==> src/rtl/tanh_iter_sequencer.sv <==
`default_nettype none
// ============================================================================
// Module   : tanh_iter_sequencer
// Purpose  : Control FSM that loads an operand, handshakes with the busy-flag
//            selector, steps N_ITER tanh iterations and presents the result.
// Revision : 1.0
// ============================================================================
module tanh_iter_sequencer #(
    parameter int N_ITER = 8,
    parameter int CNT_W  = 4
) (
    input  logic             clock,
    input  logic             reset_b,
    input  logic             in_valid,
    output logic             in_ready,
    input  logic             abort,
    input  logic             sel_state,
    output logic             sel_mux1,
    output logic             sel_mux2,
    output logic             load_en,
    output logic             iter_en,
    output logic [CNT_W-1:0] iter_idx,
    output logic             out_valid,
    input  logic             out_ready
);

    typedef enum logic [2:0] {
        S_IDLE    = 3'd0,
        S_ARM     = 3'd1,
        S_ITER    = 3'd2,
        S_HOLD    = 3'd3,
        S_RELEASE = 3'd4
    } state_t;

    localparam logic [CNT_W-1:0] c_LAST_IDX = CNT_W'(N_ITER - 1);
    localparam logic [CNT_W-1:0] c_IDX_ONE  = {{(CNT_W-1){1'b0}}, 1'b1};

    state_t           r_state;
    state_t           w_state_nxt;
    logic [CNT_W-1:0] r_idx;
    logic [CNT_W-1:0] w_idx_nxt;
    logic             r_mux1_q;

    always_ff @(posedge clock or posedge reset_b) begin
        if (reset_b) begin
            r_state  <= S_IDLE;
            r_idx    <= '0;
            r_mux1_q <= 1'b0;
        end else begin
            r_state  <= w_state_nxt;
            r_idx    <= w_idx_nxt;
            r_mux1_q <= sel_mux1;
        end
    end

    always_comb begin
        w_state_nxt = r_state;
        w_idx_nxt   = '0;
        in_ready    = 1'b0;
        load_en     = 1'b0;
        sel_mux1    = 1'b0;
        sel_mux2    = 1'b0;
        iter_en     = 1'b0;
        out_valid   = 1'b0;
        case (r_state)
            S_IDLE: begin
                in_ready = 1'b1;
                // Gated by reset so no load is requested until reset releases.
                load_en  = in_valid & ~reset_b;
                sel_mux1 = load_en;
                if (load_en) begin
                    w_state_nxt = S_ARM;
                end
            end
            S_ARM: begin
                sel_mux1 = 1'b1;
                if (abort) begin
                    w_state_nxt = S_RELEASE;
                end else if (sel_state) begin
                    w_state_nxt = S_ITER;
                end
            end
            S_ITER: begin
                iter_en = 1'b1;
                if (abort) begin
                    w_state_nxt = S_RELEASE;
                end else if (r_idx == c_LAST_IDX) begin
                    w_state_nxt = S_HOLD;
                end else begin
                    w_idx_nxt = r_idx + c_IDX_ONE;
                end
            end
            S_HOLD: begin
                out_valid = 1'b1;
                sel_mux2  = out_ready;
                if (abort || out_ready) begin
                    w_state_nxt = S_RELEASE;
                end
            end
            S_RELEASE: begin
                sel_mux2 = 1'b1;
                // A request raised last cycle may still be landing in the selector.
                if (!sel_state && !r_mux1_q) begin
                    w_state_nxt = S_IDLE;
                end
            end
            default: begin
                w_state_nxt = S_IDLE;
            end
        endcase
    end

    assign iter_idx = r_idx;

endmodule
`default_nettype wire

==> config.mk <==
export PLATFORM = ihp-sg13g2
export DESIGN_NAME = tanh_iter_sequencer
export DESIGN_NICKNAME = d
export VERILOG_FILES = /design/src/rtl/tanh_iter_sequencer.sv
export SDC_FILE = /design/constraint.sdc
export NUM_CORES = 1
export LEC_CHECK = 0
export BUFFER_PORTS_ARGS = -buffer_cell sg13g2_buf_2
export CORE_AREA = 20 20 83 86
export DETAILED_ROUTE_END_ITERATION = 10
export DIE_AREA = 0 0 103 106
export PLACE_DENSITY = 0.44
export RECOVER_POWER = 100
export SETUP_SLACK_MARGIN = 0.15
export SLEW_MARGIN = 10
export SYNTH_ARGS = -nofsm -noshare
export SYNTH_HDL_FRONTEND = slang
export SYNTH_SLANG_ARGS = --single-unit
export TNS_END_PERCENT = 5
==> constraint.sdc <==
create_clock -name clock -period 0.8 [get_ports clock]
set_clock_uncertainty 0.2 [all_clocks]
set_input_delay 0 -clock clock [delete_from_list [all_inputs] [get_ports clock]]
set_output_delay 0 -clock clock [all_outputs]
set_load 0.005 [all_outputs]
==> summary.md, run 1 <==
| Metric | Value |
|---|---|
| Status | complete, but fails checks |
| Failing checks | hold timing, setup timing |
| Initial core utilization | 0.210 |
| Gate power share | 0.313 |
| CP Launch Type | register |
| Crit Path Category | register to register |
| Area grow syn2layout | 38.0% |
| Post-synth top area cell | dfrbpq_1 |
| Clock Sinks | 8 |
| Crit path arrival time | 800 ps |
| WL/cell | 19.5 um |
| # diodes | 0 |
| Largest net degree at the start of global routing | 9 |
| Tap cells | 0 |
| Fin crit period | 957 ps |
| GP Congestion | 0.478 |
| Switching share of total power | 0.249 |
| Setup crit end kind | register |
| Clock transition at path regs | 50 ps |
| Fin crit share | 1.20 |
| Post-DRT Antenna Nets | 0 |
| Setup ws final | -157 ps |
| # H-tree levels | 1 |
| Max Used Layer | Metal3 |
| Final Util | 0.290 |
| Worst Path Required | 640 ps |
| Synthesized instance count | 48 |
| Vias in the first global route | 474 |
| Most common cell after layout, fill and taps aside | buf_1 |
| First-pass GRT wire length | 2740 um |
| Power Dens Cells | 1160 nW/um^2 |
| Syn_nets | 54 |
| Crit-path most repeated cell | buf_1 |
| IO buf count | 15 |
| Measured slew at the worst slew-check pin | 227 ps |
| Final setup fails | 13 |
| Detailed placer's ending HPWL | 1330 um |
| Antenna violations before repair | 0 |
| Yosys reg bits | 8 |
| Num CTS Buffers | 3 |
| Max_cap viols | 0 |
| Synth warn | 1 |
| Total wire length | 1660 um |
| Cell Area, Synth | 793 um^2 |
| Worst path bufs/invs | 2 |
| Area contributors post-synth | dfrbpq_1 (49%), nor2b_1 (4.6%), nor3_1 (4.6%) |
| Clk buf depth | 2 |
| Cell chain of the critical path | buf_1 > buf_1 > nand3_1 > a21oi_1 > a21o_1 |
| Clk Latency, worst-skew pair | 150 ps |
| Syn Area/Cell | 16.5 um^2 |
| Peak supply drop | 0.00409 V |
| I/O pin count | 16 |
| Die W | 103 um |
| Internal | 952 uW |
| Overflow after GRT | 0 |
| Sequential Power Share | 0.546 |
| Min Hold Slack | -202 ps |
| Routed Metal2 length | 958 um |
| Die area | 10,900 um^2 |
| CORE AREA | 3770 um^2 |
| RSZ-0062 raised after global routing | true |
| Die height | 106 um |
| DRC | 0 |
| Vias per cell | 4.93 |
| LEAKAGE | 0.166 uW |
| DR iter-0 viols | 7 |
| Final Net Count | 92 |
| Top cell type's share of synthesized area | 0.494 |
| Most frequent cells in the layout | buf_1 (23), buf_2 (16), dfrbpq_1 (5) |
| Share of cells above drive strength 1 | 0.306 |
| Switching power total | 316 uW |
| Type of the tightest min-delay check | input pin to register |
| CP delay by family, top | flip-flops |
| Root Buffer | buf_2 |
| Slowest library cell on the worst path | dfrbpq_2 |
| Critical path peak fanout | 6 |
| Placement row count | 16 |
| Metal3 Wirelength | 697 um |
| Netlist cell types | 24 |
| Relative slew slack | 0.910 |
| DR vias | 419 |
| Non-filler instance count after layout | 85 |
| Max-slew violation count | 0 |
| Total track usage | 0.0240 |
| Fin Setup TNS | -1400 ps |
| CTS tree | built |
| Clock share of power | 0.141 |
| Max-fanout violation count | 0 |
| Final hold violation count | 8 |
| Dpl cells | 78 |
| Sequential fraction of the synthesis area | 0.494 |
| Fmax | 1.05 GHz |
| Length of routed Metal4 wiring | 0 um |
| Max incr delay on CP | 240 ps |
| DRT Pass-1 Iters | 3 |
==> through the flow <==
stage / power [uW] / area, um^2 / setup slack (ps)
after floorplan: 899 / 809 / -27.2
after global placement: 1070 / 1020 / -105
after detailed placement: 1070 / 1020 / -99.2
after CTS: 1270 / 1090 / -173
after global routing: 1350 / 1090 / -231
final: 1270 / 1090 / -157
==> cell type report <==
| cell class | count | area (um^2) |
|---|---|---|
| Timing Repair Buffer | 35 | 278 |
| Sequential cell | 8 | 397 |
| Fill cell | 286 | 2680 |
| Multi-Input combinational cell | 35 | 368 |
| Inverter | 3 | 16.3 |
| Clock buffer | 4 | 34.5 |
==> path summary, 6_finish.rpt <==
check | startpoint | endpoint | slack [ps] | cells after the start
setup / recovery | r_state[0] | r_state[2] | -160 | 5
hold / removal | abort | r_state[1] | -200 | 2
setup reg to reg | r_state[0] | r_state[2] | -160 | 5
hold reg to reg | iter_idx[3] | iter_idx[3] | 110 | 2
max in group asynchronous | reset_b | iter_idx[1] | 330 | 2
min in group asynchronous | reset_b | r_state[0] | 40 | 2
==> power groups by stage <==
| stage | combinational [uW] | clock, uW | sequential, uW |
|---|---|---|---|
| final | 397 | 179 | 692 |
| after global routing | 452 | 202 | 699 |
| after CTS | 394 | 187 | 693 |
| after detailed placement | 369 | 0 | 698 |
| after global placement | 375 | 0 | 697 |
| after floorplan | 213 | 0 | 686 |
==> worst register-to-register path, stage by stage (launching register included) <==
cell	delay, ps
dfrbpq_2	240
buf_1	100
buf_1	90
nand3_1	70
a21oi_1	70
a21o_1	70
==> state kept, by name (all words and copies together), names as in the netlist <==
signal    count
r_mux1_q      1
r_state       3
iter_idx      4
==> per-layer routing <==
metal   vias to the layer above  global-route usage
Metal5                        -                   0
Metal3                        0              0.0369
Metal1                      238                   -
Metal2                      181              0.0630
Metal4                        0                   0
==> logic make-up (layout without fill, tap and decap cells) <==
family | Yosys count | in the layout | synth area share
buf+inv | 5 | 42 | 0.0687
compound gates | 5 | 5 | 0.0640
xor+xnor | 2 | 2 | 0.0366
simple gates | 28 | 28 | 0.336
flops | 8 | 8 | 0.494
==> cells in the mapped netlist <==
library cell  count
a21o_1            1
a21oi_1           2
a22oi_1           1
and2_1            3
and3_1            1
buf_4             1
buf_8             1
dfrbpq_1          8
inv_1             3
nand2_1           2
nand2_2           1
nand2b_1          1
nand3_1           2
nand3b_1          2
nand4_1           1
nor2_1            4
nor2_2            1
nor2b_1           4
nor3_1            4
nor3_2            1
o21ai_1           1
or2_1             1
xnor2_1           1
xor2_1            1
==> repair_timing <==
| item | CTS | global route |
|---|---|---|
| gates resized for setup | 5 | 1 |
| setup endpoints to repair | 17 | 18 |
| endpoints found under the hold margin | 8 | 8 |
| setup buffers | 2 | 1 |
| pin swaps | 3 | 2 |
Note: power is estimated with default switching activity, not from simulation.
==> inputs of run 2 (changes only) <==
Settings changed: ABC_AREA from default to 1, PLACE_DENSITY 0.44 to 0.46.
==> run 2 against run 1 <==
  * Synthesized area up 6.2%
  * Register-to-register slack worse by 110 ps
  * Clock power fell by 15%
  * Critical path type unchanged
  * Synthesized cell count rose by 35%
  * Design area grew 18%
  * Sequential power rose by 5.9%
  * Largest cell class is now multi-input combinational cells
  * Combinational power rose by 70%
  * The flow still finishes with violations (hold timing, setup timing)
  * Clock-buffer cell count down 1
  * Global-route usage increased by 0.53 points
==> summary.md, run 2 <==
| Metric | Value |
|---|---|
| Total track usage | 0.0293 |
| RR Endpoint | r_state[1] |
| I/O pin count | 16 |
| Worst Setup EP | r_state[1] |
| Yosys reg bits | 8 |
| # diodes | 0 |
| Post-synth top area cell | dfrbpq_1 |
| Overflow after GRT | 0 |
| Fin crit period | 1070 ps |
| Total wire length | 2150 um |
| Syn_nets | 71 |
| Footprint of the multi-input gates | 443 um^2 |
| Critical Path Source | r_state[1] |
| IO buf count | 15 |
| Sequential fraction of the synthesis area | 0.466 |
| Die height | 106 um |
| Synthesized instance count | 65 |
| Initial core utilization | 0.223 |
| Max_cap viols | 0 |
| GP Congestion | 0.528 |
| Clk Latency, worst-skew pair | 150 ps |
| CTS tree | built |
| Clock transition at path regs | 50 ps |
| Status | complete, but fails checks |
| Vias per cell | 4.71 |
| WL/cell | 19.2 um |
| Worst Path Required | 630 ps |
| Setup ws final | -268 ps |
| First-pass GRT wire length | 3400 um |
| DRT Pass-1 Iters | 4 |
| PnR Total Power | 1560 uW |
| Cell Area, Synth | 842 um^2 |
| Netlist cell types | 13 |
| Root Buffer | buf_2 |
| Clock Sinks | 8 |
| Commonest cells post-synth | nand2_1 (13), inv_1 (12), nor2_1 (10), dfrbpq_1 (8), nand3_1 (8) |
| Relative slew slack | 0.909 |
| Num CTS Buffers | 3 |
| LEAKAGE | 0.158 uW |
| Share of cells above drive strength 1 | 0.393 |
| Clk buf depth | 2 |
| Final Util | 0.342 |
| Top cell type's share of synthesized area | 0.466 |
| Peak supply drop | 0.00687 V |
| Fin crit share | 1.33 |
| Register Area | 397 um^2 |
| Crit Path Category | register to register |
| # H-tree levels | 1 |
| Fmax | 0.937 GHz |
| Post-DRT Antenna Nets | 0 |
| Detailed placer's ending HPWL | 1670 um |
| Critical path peak fanout | 4 |
| Area grow syn2layout | 53.4% |
| Filler Cell Count | 273 |
| Max-slew violation count | 0 |
| Final Net Count | 120 |
| Synth warn | 1 |
| Antenna violations before repair | 0 |
| Tap cells | 0 |
| Setup crit end kind | register |
| DRC | 0 |
| Cell depth of the worst flop-to-flop path | 8 |
| Syn Area/Cell | 13.0 um^2 |
| Crit path arrival time | 900 ps |
| Largest register FFs | 4 |
| CORE AREA | 3770 um^2 |
| Predominant post-synthesis flop cell | dfrbpq_1 |
| Most common cell after layout, fill and taps aside | buf_1 |
| CP Launch Type | register |
| Dpl cells | 105 |
| Length of routed Metal4 wiring | 17 um |
| RSZ-0062 raised after global routing | true |
| Non-filler instance count after layout | 112 |
| RR Startpoint | r_state[1] |
| Count leader, synth | nand2_1 |
| Placement row count | 16 |
| Largest net degree at the start of global routing | 9 |
| DR vias | 528 |
| Routed Metal2 length | 1130 um |
| Area contributors post-synth | dfrbpq_1 (47%), nand2_1 (11%), nand3_1 (8.6%) |
| R2R Setup Slk | -270 ps |
| DR iter-0 viols | 32 |
| Power Dens Cells | 1210 nW/um^2 |
| Failing checks | hold timing, setup timing |
| Min Hold Slack | -17.6 ps |
| Final hold violation count | 2 |
| Final setup fails | 14 |
| Metal3 Wirelength | 998 um |
| Hold path start | sel_state |
| Measured slew at the worst slew-check pin | 228 ps |
| Die area | 10,900 um^2 |
| Vias in the first global route | 604 |
| Die W | 103 um |
| Max-fanout violation count | 0 |
| Most frequent cells in the layout | buf_1 (26), buf_2 (21), nand2_1 (13) |
| Type of the tightest min-delay check | input pin to register |
-- run 2: layout make-up --
cell class                 instances  area share
timing repair buffer              44       0.272
sequential                         8       0.308
inverter                          12      0.0562
clock buffer                       3      0.0211
multi-input combinational         45       0.343
-- run 2: what timing repair did --
action	4_1_cts	5_1_grt
resized for setup	12	10
cloned	0	0
pin swaps	6	4
endpoints found under the setup margin	18	18
setup buffers	4	0
hold endpoints to repair	2	0
-- run 2: through the flow --
| stage | setup slack [ps] | TNS (ps) | instance area, um^2 |
|---|---|---|---|
| after floorplan | -190 | -941 | 849 |
| after global placement | -298 | -1900 | 1170 |
| after detailed placement | -308 | -1980 | 1170 |
| after CTS | -264 | -2600 | 1260 |
| after global routing | -351 | -3330 | 1290 |
| final | -268 | -2360 | 1290 |
-- run 2: metal layers --
layer	vias to the layer above	track usage	share of wire
Metal5	-	0	0
Metal1	301	-	-
Metal2	222	0.0768	0.53
Metal3	5	0.0451	0.47
Metal4	0	0	0.0079
-- run 2: cell families after synthesis --
kind of cell           count (synthesis)  synth area share
AO/OA/AOI/OAI                          2            0.0259
flip-flops                             8             0.466
AND/OR/NAND/NOR                       43             0.431
buffers and inverters                 12            0.0776
-- run 2: critical path, cell delays in order (launching register included) --
cell	delay [ps]
dfrbpq_2	210
nor2_2	90
buf_1	90
nand3_1	100
nand2_1	60
nor2b_2	50
nand2_2	40
nand2_1	50
nand2_1	50
-- run 2: how the worst min path moves through the flow --
stage                  to  slack (ps)  cells after the start
3_3_place_gp     sel_mux2          20                      4
5_1_grt          r_mux1_q           2                      5
4_1_cts          r_mux1_q         -10                      5
6_report       r_state[2]         -20                      6
3_5_place_dp     sel_mux2          30                      4
2_1_floorplan    sel_mux2        -120                      2
-- run 2: where the power goes --
group	total, uW	internal, uW	switching, uW
sequential	733	677	55.9
combinational	675	321	354
clock	152	73.9	77.6
==> inputs of run 3 (changes only) <==
Settings changed: CORE_AREA 20 20 83 86 to 24 24 87 90, DIE_AREA 0 0 103 106 to 0 0 111 114, MAX_ROUTING_LAYER from default to Metal4.
==> run 3 against run 2 <==
  * Setup slack gained 5.0 ps
  * Worst hold slack lost 14 ps
  * The flow still finishes with violations (hold timing, setup timing)
  * Register-to-register slack is essentially flat
==> summary.md, run 3 (same netlist as run 2, synthesis figures left out) <==
| Metric | Value |
|---|---|
| CORE AREA | 3800 um^2 |
| Clk Latency, worst-skew pair | 150 ps |
| Failing checks | hold timing, setup timing |
| DRT Pass-1 Iters | 4 |
| Fmax | 0.941 GHz |
| LEAKAGE | 0.154 uW |
| Final setup fails | 14 |
| Max-fanout violation count | 0 |
| Share of cells above drive strength 1 | 0.391 |
| RSZ-0062 raised after global routing | true |
| Power Dens Cells | 1190 nW/um^2 |
| Peak supply drop | 0.0119 V |
| R2R Setup Slk | -260 ps |
| Area grow syn2layout | 58.8% |
| Overflow after GRT | 0 |
| Setup ws final | -263 ps |
| Vias in the first global route | 611 |
| Metal3 Wirelength | 1020 um |
| CTS tree | built |
| Relative slew slack | 0.908 |
| Num CTS Buffers | 3 |
| Max-slew violation count | 0 |
| DRC | 0 |
| DR iter-0 viols | 19 |
| Final hold violation count | 1 |
| Switching power total | 498 uW |
| DR vias | 524 |
| Post-DRT Antenna Nets | 0 |
| Total track usage | 0.0345 |
| # diodes | 0 |
| Routed Metal2 length | 1070 um |
| Initial core utilization | 0.221 |
| Cell chain of the critical path | buf_2 > nor2_2 > nand3_1 > buf_2 > nand2_1 > nand3_1 > nand2_1 |
| IO buf count | 15 |
| Fin crit share | 1.33 |
| Filler Cell Count | 289 |
| Vias per cell | 4.56 |
| Die area | 12,700 um^2 |
| CP delay by family, top | simple AND/OR/NAND/NOR gates |
| First-pass GRT wire length | 3380 um |
| Length of routed Metal4 wiring | 3 um |
| Placement row count | 16 |
| Critical path peak fanout | 4 |
| Total wire length | 2090 um |
| Most common cell after layout, fill and taps aside | buf_1 |
| Max incr delay on CP | 210 ps |
| Status | complete, but fails checks |
| Gate power share | 0.436 |
| Fin Setup TNS | -2640 ps |
| Max_cap viols | 0 |
| Internal | 1090 uW |
| I/O pin count | 16 |
| Die W | 111 um |
| CP Launch Type | register |
| Antenna violations before repair | 0 |
| Largest net degree at the start of global routing | 9 |
| Setup crit end kind | register |
| Most frequent cells in the layout | buf_1 (28), buf_2 (20), nand2_1 (10) |
| Die height | 114 um |
| Crit Path Category | register to register |
| Switching share of total power | 0.314 |
| Clock Sinks | 8 |
| Min Hold Slack | -31.9 ps |
| Root Buffer | buf_2 |
| Largest register FFs | 4 |
| Detailed placer's ending HPWL | 1760 um |
| Clock transition at path regs | 50 ps |
| Slowest library cell on the worst path | dfrbpq_2 |
| Tap cells | 0 |
| Sequential Power Share | 0.466 |
| Fin crit period | 1060 ps |
| Clk buf depth | 2 |
| Worst path bufs/invs | 2 |
| Clock share of power | 0.098 |
| Worst Path Required | 630 ps |
| GP Congestion | 0.628 |
| Crit path arrival time | 890 ps |
| Measured slew at the worst slew-check pin | 232 ps |
| Final Net Count | 123 |
| WL/cell | 18.2 um |
| Type of the tightest min-delay check | input pin to register |
| # H-tree levels | 1 |
[run 3: cell count changes in the layout (fill, tap and decap cells not counted), moves of 2 or more]
cell     before  now
buf_1        26   28
buf_8         0    2
nand2_1      13   10
nand2_2       1    4
nor3_1        0    3
nor3_2        6    3
[run 3: worst reg2reg max path, stage by stage (launching register included)]
cell      delay, ps
dfrbpq_2        210
buf_2            80
nor2_2           40
nand3_1         130
buf_2           120
nand2_1          40
nand3_1          70
nand2_1          50
[run 3: path summary, 6_finish.rpt]
check / startpoint / endpoint / depth (start not counted)
setup / recovery: r_state[0] / r_state[1] / 7
hold / removal: in_valid / r_mux1_q / 5
setup reg to reg: r_state[0] / r_state[1] / 7
hold reg to reg: iter_idx[0] / iter_idx[0] / 2
max in group asynchronous: reset_b / iter_idx[2] / 3
min in group asynchronous: reset_b / r_state[0] / 3
[run 3: stage by stage]
stage          area, um^2  setup slack [ps]  total power (uW)  std cells  utilization
4_1_cts              1270              -258              1550        114        0.334
6_report             1340              -263              1590        115        0.352
3_5_place_dp         1180              -268              1310        107        0.311
5_1_grt              1340              -314              1710        115        0.352
2_1_floorplan         849              -190              1030         65            -
3_3_place_gp         1180              -284              1310        107        0.311
[run 3: power groups by stage]
stage / combinational (uW) / sequential, uW / clock, uW
2_1_floorplan: 298 / 728 / 0
3_3_place_gp: 576 / 738 / 0
3_5_place_dp: 571 / 738 / 0
4_1_cts: 663 / 730 / 162
5_1_grt: 790 / 744 / 181
6_report: 693 / 740 / 156
[run 3: area by class of cell]
class | count | area [um^2] | area share
multi-input combinational | 45 | 432 | 0.323
timing repair buffer | 47 | 405 | 0.303
inverter | 12 | 76.2 | 0.0570
clock buffer | 3 | 27.2 | 0.0204
sequential | 8 | 397 | 0.297
[run 3: layer usage]
layer / track usage / share of wire / vias up
Metal1: - / - / 310
Metal2: 0.0575 / 0.51 / 212
Metal3: 0.0429 / 0.49 / 2
Metal4: 0 / 0.0014 / 0
Metal5: - / 0 / -
[run 3: repair_timing]
action / CTS / global route
setup endpoints to repair: 18 / 18
resized for setup: 11 / 15
setup buffers: 4 / 1
pin swaps: 9 / 6
hold endpoints to repair: 2 / 1
